**src/rtl/baud_gen_frac_pkg.sv**
```systemverilog
// Shared defaults for the UART fractional baud generator, plus standard
// divisor settings for a 50 MHz system clock at 16x oversampling.
package baud_gen_frac_pkg;

    localparam int DW_DEF      = 16;
    localparam int FW_DEF      = 4;
    localparam int OSR_DEF     = 16;
    localparam int OSW_DEF     = 4;
    localparam int DIV_RST_DEF = 27;

    // 50e6 / (16 * baud) split into integer part and 1/16 fraction
    localparam logic [15:0] DIV_INT_115200  = 16'd27;
    localparam logic [3:0]  DIV_FRAC_115200 = 4'd2;
    localparam logic [15:0] DIV_INT_9600    = 16'd325;
    localparam logic [3:0]  DIV_FRAC_9600   = 4'd8;

endpackage

```
**src/rtl/baud_gen_frac_if.sv**
```systemverilog
// Control and tick bundle between the baud generator and the UART TX/RX.
interface baud_gen_frac_if #(
    parameter int DW  = 16,
    parameter int FW  = 4,
    parameter int OSW = 4
);
    logic          en;
    logic [DW-1:0] div_int;
    logic [FW-1:0] div_frac;
    logic          load;
    logic          resync;
    logic          os_tick;
    logic          half_tick;
    logic          bit_tick;
    logic          bit_clk;
    logic [OSW-1:0] os_cnt;
    logic          pending;

    modport master (
        output en, div_int, div_frac, load, resync,
        input  os_tick, half_tick, bit_tick, bit_clk, os_cnt, pending
    );

    modport slave (
        input  en, div_int, div_frac, load, resync,
        output os_tick, half_tick, bit_tick, bit_clk, os_cnt, pending
    );
endinterface

```
**src/rtl/baud_gen_frac_acc.sv**
```systemverilog
// Fraction accumulator: adds the fractional step on every os tick and
// stretches the following os period by one cycle on carry-out.
module baud_frac_acc #(
    parameter int FW = 4
) (
    input  logic          clk,
    input  logic          rst,
    input  logic [FW-1:0] step,
    input  logic          tick,
    input  logic          clear,
    output logic          ext
);
    logic [FW-1:0] acc_q, acc_d;
    logic          ext_q, ext_d;
    logic [FW:0]   sum;

    always_comb begin
        sum   = {1'b0, acc_q} + {1'b0, step};
        acc_d = acc_q;
        ext_d = ext_q;
        if (clear) begin
            acc_d = '0;
            ext_d = 1'b0;
        end else if (tick) begin
            acc_d = sum[FW-1:0];
            ext_d = sum[FW];
        end
    end

    always_ff @(posedge clk or negedge rst) begin
        if (!rst) begin
            acc_q <= '0;
            ext_q <= 1'b0;
        end else begin
            acc_q <= acc_d;
            ext_q <= ext_d;
        end
    end

    assign ext = ext_q;
endmodule

```
**src/rtl/baud_gen_frac.sv**
```systemverilog
// Fractional baud-rate generator: os/half/bit ticks and bit clock from a
// runtime-loadable N + F/2^FW divisor, with start-bit resync.
module baud_gen_frac
    import baud_gen_frac_pkg::*;
#(
    parameter int            DW      = DW_DEF,
    parameter int            FW      = FW_DEF,
    parameter int            OSR     = OSR_DEF,
    parameter int            OSW     = OSW_DEF,
    parameter logic [DW-1:0] DIV_RST = DW'(DIV_RST_DEF)
) (
    input logic             clk,
    input logic             rst,
    baud_gen_frac_if.slave  bus
);
    logic [DW-1:0]  n_act_q, n_act_d, n_shd_q, n_shd_d;
    logic [FW-1:0]  f_act_q, f_act_d, f_shd_q, f_shd_d;
    logic           pending_q, pending_d;
    logic [DW-1:0]  cnt_q, cnt_d;
    logic [OSW-1:0] os_cnt_q, os_cnt_d;
    logic           bit_clk_q, bit_clk_d;

    logic [DW-1:0]  n_eff;
    logic [DW:0]    last;
    logic           ext, os_tick, half_tick, bit_tick, apply;

    // Divisors 0 and 1 cannot form a count period, so they behave as 2
    assign n_eff     = (n_act_q < DW'(2)) ? DW'(2) : n_act_q;
    assign last      = {1'b0, n_eff} - (DW+1)'(1) + {{DW{1'b0}}, ext};
    assign os_tick   = bus.en & ~bus.resync & ({1'b0, cnt_q} == last);
    assign half_tick = os_tick & (os_cnt_q == OSW'(OSR/2 - 1));
    assign bit_tick  = os_tick & (os_cnt_q == OSW'(OSR - 1));
    assign apply     = pending_q & ~bus.resync & (os_tick | ~bus.en);

    baud_frac_acc #(.FW(FW)) u_acc (
        .clk   (clk),
        .rst   (rst),
        .step  (f_act_q),
        .tick  (os_tick),
        .clear (bus.resync | apply),
        .ext   (ext)
    );

    always_comb begin
        n_act_d   = n_act_q;
        f_act_d   = f_act_q;
        n_shd_d   = n_shd_q;
        f_shd_d   = f_shd_q;
        pending_d = pending_q;
        cnt_d     = cnt_q;
        os_cnt_d  = os_cnt_q;
        bit_clk_d = bit_clk_q;

        if (apply) begin
            n_act_d   = n_shd_q;
            f_act_d   = f_shd_q;
            pending_d = 1'b0;
        end
        // A load coinciding with apply re-arms with the newer value
        if (bus.load) begin
            n_shd_d   = bus.div_int;
            f_shd_d   = bus.div_frac;
            pending_d = 1'b1;
        end

        if (bus.resync) begin
            cnt_d    = '0;
            os_cnt_d = '0;
        end else if (os_tick) begin
            cnt_d    = '0;
            os_cnt_d = os_cnt_q + OSW'(1);
            if (bit_tick) bit_clk_d = ~bit_clk_q;
        end else if (bus.en) begin
            cnt_d = cnt_q + DW'(1);
        end
    end

    always_ff @(posedge clk or negedge rst) begin
        if (!rst) begin
            n_act_q   <= DIV_RST;
            f_act_q   <= '0;
            n_shd_q   <= '0;
            f_shd_q   <= '0;
            pending_q <= 1'b0;
            cnt_q     <= '0;
            os_cnt_q  <= '0;
            bit_clk_q <= 1'b0;
        end else begin
            n_act_q   <= n_act_d;
            f_act_q   <= f_act_d;
            n_shd_q   <= n_shd_d;
            f_shd_q   <= f_shd_d;
            pending_q <= pending_d;
            cnt_q     <= cnt_d;
            os_cnt_q  <= os_cnt_d;
            bit_clk_q <= bit_clk_d;
        end
    end

    assign bus.os_tick   = os_tick;
    assign bus.half_tick = half_tick;
    assign bus.bit_tick  = bit_tick;
    assign bus.bit_clk   = bit_clk_q;
    assign bus.os_cnt    = os_cnt_q;
    assign bus.pending   = pending_q;
endmodule
```
**src/flat_wrapper.sv**
```systemverilog
// flat-port wrapper written by rule: the top's interface ports become plain ports
module baud_gen_frac_flat import baud_gen_frac_pkg::*;
#(
    parameter int            DW      = DW_DEF,
    parameter int            FW      = FW_DEF,
    parameter int            OSR     = OSR_DEF,
    parameter int            OSW     = OSW_DEF,
    parameter logic [DW-1:0] DIV_RST = DW'(DIV_RST_DEF)
)
  (clk, rst, bus_en, bus_div_int, bus_div_frac, bus_load, bus_resync, bus_os_tick, bus_half_tick, bus_bit_tick, bus_bit_clk, bus_os_cnt, bus_pending);
  baud_gen_frac_if #(.DW(DW), .FW(FW), .OSW(OSW)) bus_i ();
  input logic clk;
  input logic rst;
  input wire logic [$bits(bus_i.en)-1:0] bus_en;
  input wire logic [$bits(bus_i.div_int)-1:0] bus_div_int;
  input wire logic [$bits(bus_i.div_frac)-1:0] bus_div_frac;
  input wire logic [$bits(bus_i.load)-1:0] bus_load;
  input wire logic [$bits(bus_i.resync)-1:0] bus_resync;
  output wire logic [$bits(bus_i.os_tick)-1:0] bus_os_tick;
  output wire logic [$bits(bus_i.half_tick)-1:0] bus_half_tick;
  output wire logic [$bits(bus_i.bit_tick)-1:0] bus_bit_tick;
  output wire logic [$bits(bus_i.bit_clk)-1:0] bus_bit_clk;
  output wire logic [$bits(bus_i.os_cnt)-1:0] bus_os_cnt;
  output wire logic [$bits(bus_i.pending)-1:0] bus_pending;
  assign bus_i.en = bus_en;
  assign bus_i.div_int = bus_div_int;
  assign bus_i.div_frac = bus_div_frac;
  assign bus_i.load = bus_load;
  assign bus_i.resync = bus_resync;
  assign bus_os_tick = bus_i.os_tick;
  assign bus_half_tick = bus_i.half_tick;
  assign bus_bit_tick = bus_i.bit_tick;
  assign bus_bit_clk = bus_i.bit_clk;
  assign bus_os_cnt = bus_i.os_cnt;
  assign bus_pending = bus_i.pending;
  baud_gen_frac #(.DW(DW), .FW(FW), .OSR(OSR), .OSW(OSW), .DIV_RST(DIV_RST)) u_core (.clk(clk), .rst(rst), .bus(bus_i));
endmodule
```
**config.mk**
```make
export PLATFORM = asap7
export DESIGN_NAME = baud_gen_frac_flat
export DESIGN_NICKNAME = d
export VERILOG_FILES = /design/src/rtl/baud_gen_frac_pkg.sv /design/src/rtl/baud_gen_frac_if.sv /design/src/rtl/baud_gen_frac_acc.sv /design/src/rtl/baud_gen_frac.sv /design/src/flat_wrapper.sv
export SDC_FILE = /design/constraint.sdc
export NUM_CORES = 1
export LEC_CHECK = 0
export ABC_AREA = 1
export BUFFER_PORTS_ARGS = -buffer_cell BUFx4_ASAP7_75t_R
export CAP_MARGIN = 20
export CORE_ASPECT_RATIO = 1.2
export CORE_MARGIN = 2
export CORE_UTILIZATION = 59
export CORNER = TC
export DETAILED_ROUTE_END_ITERATION = 6
export PLACE_DENSITY = 0.9
export SYNTH_ARGS = -nofsm -noshare
export SYNTH_HDL_FRONTEND = slang
export SYNTH_SLANG_ARGS = --single-unit
```
**constraint.sdc**
```tcl
# times in ps, capacitances in fF
create_clock -name clk -period 595 [get_ports clk]
set_input_delay 59.5 -clock clk [delete_from_list [all_inputs] [get_ports clk]]
set_output_delay 59.5 -clock clk [all_outputs]
set_load 5 [all_outputs]
```
==> impl_summary.log, run 1 <==
[metrics] worst-margin pin slew: 182 ps
[metrics] final sum of negative setup slack: 0 ps
[metrics] Horiz. Die Dim: 13.8 um
[metrics] layout cell share with drive strength beyond 1: 20.8%
[metrics] footprint of the multi-input gates: 38.0 um2
[metrics] standard cell core area: 113 um2
[metrics] vias: 4345
[metrics] clock net sink count: 67
[metrics] Yosys warning total: 1
[metrics] deepest clock path buffer count: 2
[metrics] clock tree from TritonCTS: built
[metrics] net total in the final layout: 637
[metrics] detailed-route vias per instance: 6.22
[metrics] Std-Cell Rows: 43
[metrics] area used by sequential logic in the layout: 25.4 um2
[metrics] post-route insts no fill: 698
[metrics] type of the worst setup path: flip-flop to output port
[metrics] Worst setup EP type: output port
[metrics] top library cells by usage in the layout, fill and taps aside: INVx1 (83), NOR2x1 (68), DFFASRHQNx1 (67), TIEHIx1 (67), NAND2x1 (54)
[metrics] PD cells: 4660 nW/um2
[metrics] depth of the CTS H-tree: 3
[metrics] final max-slew violation count: 0
[metrics] run status: completed
[metrics] cell chosen for the clock root: BUFx4
[metrics] maximum VDD drop: 2.27 mV
[metrics] number of iterations in the first detailed-routing pass: 3
[metrics] starting utilization of the core area: 60.5%
[metrics] Final GP Congestion: 0.603
[metrics] combined area of all synthesized cells: 68.3 um2
[metrics] total DRC errors in the routed layout: 0
[metrics] maximum number of pins on one net before global-route repair: 68
[metrics] height of the die: 15.8 um
[metrics] Maximum Capacitance Violations: 0
[metrics] required time at the endpoint of the critical path: 536 ps
[metrics] worst slew margin relative to its limit: 43.0%
[metrics] total global-route track usage: 6.69%
[metrics] most used flip-flop cell after synthesis: DFFASRHQNx1
[metrics] leakage power of the design: 51.2 nW
[metrics] Startpoint Class: flip-flop
[metrics] clock latency on the worst-skew pair: 62 ps
[metrics] Wirelength per Cell: 1.65 um
[metrics] RSZ-0062 raised after global routing: false
[metrics] share of the clock period used by the worst path after layout: 96.6%
[metrics] residual antenna-violating net count after detailed routing: 0
[metrics] total clock buffers created by CTS: 9
[metrics] Final Util: 69.8%
[metrics] most frequent standard cell in the layout excluding fill and tap cells: INVx1
[metrics] cell area after placement: 76.0 um2
[metrics] part of the Yosys area used for sequential elements: 37.2%
[metrics] count of state elements after synthesis: 67
[metrics] overall overflow remaining after global route: 0
[metrics] number of primary I/O pins: 34
[metrics] worst endpoint data arrival time: 515 ps
[metrics] final hold violation count: 0
[metrics] count of antenna diodes in the layout: 0
[metrics] Buffers on Ports: 33
[metrics] maximum fanout along the worst path: 5
[metrics] final wirelength: 1150 um
[metrics] number of distinct library cells after synthesis: 31
[metrics] Post-DP HPWL: 906 um
[metrics] DIE AREA: 218 um2
[metrics] initial drt markers: 62
[metrics] worst min-delay path class: input pin to asynchronous set/reset pin
[metrics] total instance count after detailed placement: 674
[metrics] Power, Total: 0.000367 W
[metrics] final setup vio count: 0
[metrics] Post-synth ARST share: 100%
[metrics] number of fill cells: 505
[metrics] vias in the first global route: 4253
[metrics] register clock-pin slew on the reported worst setup and hold paths: 22 ps
[metrics] average instance area after synthesis: 0.136 um2
[metrics] Period minus WS final: 575 ps
[metrics] Area growth syn-to-layout: 15.3%
[metrics] max frequency: 1740 MHz
[metrics] Gate Count Post-Synth: 501
[metrics] Layout Skew: 4.28 ps
[metrics] summed area of non-filler cells in the final layout: 78.7 um2
[metrics] global-route wire length before repair: 1950 um
==> critical path, cell delays in order (launching register included) <==
cell and delay (ps):
DFFASRHQNx1 73, NAND2x1 26, NOR2x1 24, AND2x2 31
NAND2x1 13, AOI21x1 28, BUFx3 32, NAND3x2 21
NAND2x1 21, AOI21x1 20, INVx1 14, NAND2x1 14
NOR2x1 15, NAND2x1 20, NOR3x2 21, NAND2x2 25
NOR2x2 14, BUFx4 35
==> state kept, by name, summed over array words and instances, names as in the netlist, 4 cells and up <==
signal / count
u_core.u_acc.acc_q: 4
u_core.cnt_q: 16
u_core.f_act_q: 4
u_core.n_shd_q: 16
u_core.n_act_q: 16
u_core.f_shd_q: 4
u_core.bus.os_cnt: 4
==> where the power goes <==
group	internal, W	switching, W	leakage (nW)
Sequential	0.000110	0.0000138	10.7
Combinational	0.0000608	0.0000894	38.5
Clock	0.0000490	0.0000445	2.07
Total	0.000219	0.000148	51.2
==> cell type report <==
type	instances	share of cell area (%)
Multi-Input combinational cell	334	48.3
Tie cell	67	3.72
Tap cell	86	3.18
Timing Repair Buffer	46	5.80
Clock inverter	1	0.0926
Sequential cell	67	32.3
Clock buffer	13	2.00
Inverter	84	4.68
==> metrics by stage <==
stage               setup WS (ps)  hold WS (ps)
floorplan                    96.1          32.8
global placement             50.4          57.3
CTS                          21.3          20.9
global route                0.311          18.2
finish                       20.3          19.3
detailed placement           34.1          56.9
==> layer usage <==
layer,wire length [um],global-route usage [%]
M6,0,0
M3,613,14.7
M2,417,13.9
M5,34,1.89
M7,0,0
M4,85,1.78
==> cells by family (layout without fill, tap and decap cells) <==
family	after synthesis	after routing	synth area share [%]
DFF	67	67	37.2
other	1	67	0.0640
AOI/OAI and AO/OA	83	83	12.9
and+or+nand+nor	218	218	34.5
buffers and inverters	99	144	7.41
adders and majority gates	3	3	0.896
xor gates and xnor gates	30	30	7.06
==> cell usage after synthesis, types with 8 or more instances <==
library cell  instances  area (um2)
OAI21x1              37        4.32
NAND3x1              33        5.29
XNOR2x2               8        1.28
AOI21x1              13        1.52
NOR2x1               68        5.95
DFFASRHQNx1          67        25.4
AND3x1               17        1.49
INVx1                84        3.67
BUFx2                 9       0.656
NAND2x2              17        2.48
NAND2x1              55        4.81
XOR2x2               21        3.37
AO21x1               30        2.62
==> worst paths after layout <==
| kind | from | end | slack (ps) | cells past startpoint |
|---|---|---|---|---|
| hold reg to reg | u_core.u_acc.acc_q[3]$_DFFE_PN0P_ | u_core.u_acc.acc_q[3]$_DFFE_PN0P_ | 57 | 1 |
| max in group asynchronous | rst | u_core.n_act_q[0]$_DFFE_PN1P_ | 478 | 1 |
| setup reg to reg | u_core.n_act_q[5]$_DFFE_PN0P_ | u_core.u_acc.acc_q[0]$_DFFE_PN0P_ | 44 | 19 |
| min in group clk | bus_div_frac[2] | u_core.f_shd_q[2]$_DFFE_PN0P_ | 22 | 2 |
| setup / recovery | u_core.n_act_q[5]$_DFFE_PN0P_ | bus_bit_tick | 20 | 17 |
| hold / removal | rst | u_core.cnt_q[9]$_DFFE_PN0P_ | 19 | 1 |
==> what timing repair did <==
item | CTS | global route
hold buffers | 0 | 0
setup endpoints to repair | 2 | 0
setup buffers | 10 | 0
gates resized for setup | 3 | 0
Note: power is estimated with default switching activity, not from simulation.
==> run 2: changes to the inputs <==
- CORE_UTILIZATION: 59 -> 55
- PLACE_DENSITY: 0.9 -> 0.88
- clock period: 595 -> 470 ps (I/O delays scaled with it)
==> impl_summary.log, run 2 (synthesis gave the netlist of run 1 again) <==
[metrics] run status: complete, but fails checks
[metrics] violated checks: negative setup slack
[metrics] clock net sink count: 67 (unchanged)
[metrics] deepest clock path buffer count: 2 (unchanged)
[metrics] net total in the final layout: 698 (+9.6%)
[metrics] Std-Cell Rows: 44 (+2.3%)
[metrics] count of hold-fix buffers inserted at cts: 0 (unchanged)
[metrics] post-route insts no fill: 763 (+9.3%)
[metrics] vias in the first global route: 4517 (+6.2%)
[metrics] worst slack at placement: -11.0 ps (-45.1 ps)
[metrics] Worst setup EP type: output port
[metrics] count of antenna diodes in the layout: 0 (unchanged)
[metrics] Buffers on Ports: 33 (unchanged)
[metrics] worst-margin pin slew: 182 ps (-0.477 ps)
[metrics] DIE AREA: 230 um2 (+5.3%)
[metrics] total DRC errors in the routed layout: 0 (unchanged)
[metrics] worst min-delay path class: input pin to asynchronous set/reset pin
[metrics] Period minus WS final: 530 ps
[metrics] total instance count after detailed placement: 721 (+7.0%)
[metrics] height of the die: 16.2 um (+2.7%)
[metrics] maximum number of pins on one net before global-route repair: 68 (unchanged)
[metrics] maximum VDD drop: 2.91 mV (+28%)
[metrics] worst endpoint data arrival time: 483 ps (-32 ps)
[metrics] layout cell share with drive strength beyond 1: 30.2% (+9.5 points)
[metrics] Final GP Congestion: 0.566 (-6.1%)
[metrics] initial drt markers: 87 (+40%)
[metrics] cell chosen for the clock root: BUFx4
[metrics] DRT M2 WL: 433 um (+3.8%)
[metrics] final setup vio count: 44 (+44)
[metrics] type of the worst setup path: flip-flop to output port
[metrics] PD cells: 6020 nW/um2 (+29%)
[metrics] worst hold margin: 5.40 ps (-13.9 ps)
[metrics] largest registers in the final layout: u_core.cnt_q (16), u_core.n_act_q (16), u_core.n_shd_q (16)
[metrics] most frequent standard cell in the layout excluding fill and tap cells: INVx1
[metrics] number of iterations in the first detailed-routing pass: 4 (+1)
[metrics] leakage power of the design: 63.0 nW (+23%)
[metrics] final hold violation count: 0 (unchanged)
[metrics] Layout Skew: 4.77 ps (+0.498 ps)
[metrics] register clock-pin slew on the reported worst setup and hold paths: 24 ps (+2 ps)
[metrics] Startpoint Class: flip-flop
[metrics] final max-slew violation count: 0 (unchanged)
[metrics] detailed-route vias per instance: 6.17 (-0.81%)
[metrics] residual antenna-violating net count after detailed routing: 0 (unchanged)
[metrics] worst slew margin relative to its limit: 43.2% (+0.15 points)
[metrics] Detail Route M3 WL: 824 um (+34%)
[metrics] total clock buffers created by CTS: 9 (unchanged)
[metrics] Final Util: 72.0% (+2.2 points)
[metrics] overall overflow remaining after global route: 0 (unchanged)
[metrics] final wirelength: 1410 um (+22%)
[metrics] routed length on M4: 107 um (+26%)
[metrics] top library cells by usage in the layout, fill and taps aside: INVx1 (84), DFFASRHQNx1 (67), TIEHIx1 (67)
[metrics] global-route wire length before repair: 2170 um (+11%)
[metrics] Wirelength per Cell: 1.84 um (+12%)
[metrics] max frequency: 1890 MHz
[metrics] Post-DP HPWL: 971 um (+7.1%)
[metrics] number of fill cells: 466 (-7.7%)
[metrics] depth of the CTS H-tree: 3 (unchanged)
[metrics] share of the clock period used by the worst path after layout: 113%
[metrics] starting utilization of the core area: 57.0% (-3.6 points)
[metrics] clock tree from TritonCTS: built
[metrics] Power, Total: 0.000520 W (+42%)
[metrics] worst-case setup margin in the final layout: -60.0 ps (-80.3 ps)
[metrics] maximum fanout along the worst path: 5 (unchanged)
[metrics] vias: 4711 (+8.4%)
[metrics] required time at the endpoint of the critical path: 423 ps (-112 ps)
[metrics] Maximum Capacitance Violations: 0 (unchanged)
[metrics] number of primary I/O pins: 34 (unchanged)
[metrics] RSZ-0062 raised after global routing: true
[metrics] standard cell core area: 120 um2 (+6.3%)
[metrics] clock latency on the worst-skew pair: 65 ps (+2 ps)
[metrics] Area growth syn-to-layout: 26.4%
[metrics] total global-route track usage: 7.26% (+0.56 points)
[metrics] Horiz. Die Dim: 14.2 um (+2.5%)
## run 2: layer usage
metal | share of wire (%) | GRT usage, %
M6 | 0 | 0
M3 | 59 | 16.4
M4 | 7.6 | 1.67
M5 | 2.8 | 2.37
M2 | 31 | 14.4
M7 | 0 | 0
## run 2: cell type report
cell class                      count  area, um2  share of cell area, %
Tap cell                           88       2.57                   2.97
Inverter                           84       3.67                   4.25
Timing Repair Buffer              107       10.7                   12.4
Sequential cell                    67       25.4                   29.4
Multi-Input combinational cell    334       39.3                   45.5
Clock buffer                       12       1.40                   1.62
Tie cell                           67       2.93                   3.39
Clock inverter                      4      0.379                  0.439
## run 2: worst max-delay path, stage by stage, from the launching register on
cell and delay [ps]:
DFFASRHQNx1 71, NAND2x1 19, NOR2x1 19, NAND2x1 17, OAI21x1 24, NOR2x2 34
NAND3x2 39, NOR2x1 18, XOR2x2 29, NAND2x1 13, NOR2x1 15, NAND2x1 21
NOR3x2 25, NAND2x2 27, NOR2x2 16, BUFx6f 24
## run 2: final timing paths
| check | start | end | slack, ps | cells past startpoint |
|---|---|---|---|---|
| worst max register to register | u_core.n_act_q[15]$_DFFE_PN0P_ | u_core.n_act_q[10]$_DFFE_PN0P_ | -30 | 17 |
| max in group asynchronous | rst | u_core.n_act_q[4]$_DFFE_PN1P_ | 364 | 1 |
| min in group clk | bus_div_frac[0] | u_core.f_shd_q[0]$_DFFE_PN0P_ | 6 | 2 |
| worst min register to register | u_core.u_acc.acc_q[3]$_DFFE_PN0P_ | u_core.u_acc.acc_q[3]$_DFFE_PN0P_ | 57 | 1 |
| worst min-delay path | rst | u_core.bus.os_cnt[2]$_DFFE_PN0P_ | 5 | 1 |
| worst max-delay path | u_core.n_act_q[10]$_DFFE_PN0P_ | bus_bit_tick | -60 | 15 |
## run 2: where the power goes
| part | internal [W] | switching [W] |
|---|---|---|
| logic | 0.000105 | 0.000134 |
| clock network | 0.0000589 | 0.0000677 |
| registers | 0.000138 | 0.0000158 |
## run 2: stage by stage
step | instance area [um2] | setup TNS (ps)
6_report | 86.4 | -867
3_3_place_gp | 80.5 | -18.7
4_1_cts | 84.5 | -535
3_5_place_dp | 80.5 | -236
5_1_grt | 86.4 | -1534
2_1_floorplan | 71.6 | -544
## run 2: what timing repair did
item | CTS | global route
endpoints found under the setup margin | 46 | 46
pin swaps | 29 | 45
cloned | 3 | 1
setup buffers | 11 | 13
gates resized for setup | 20 | 10
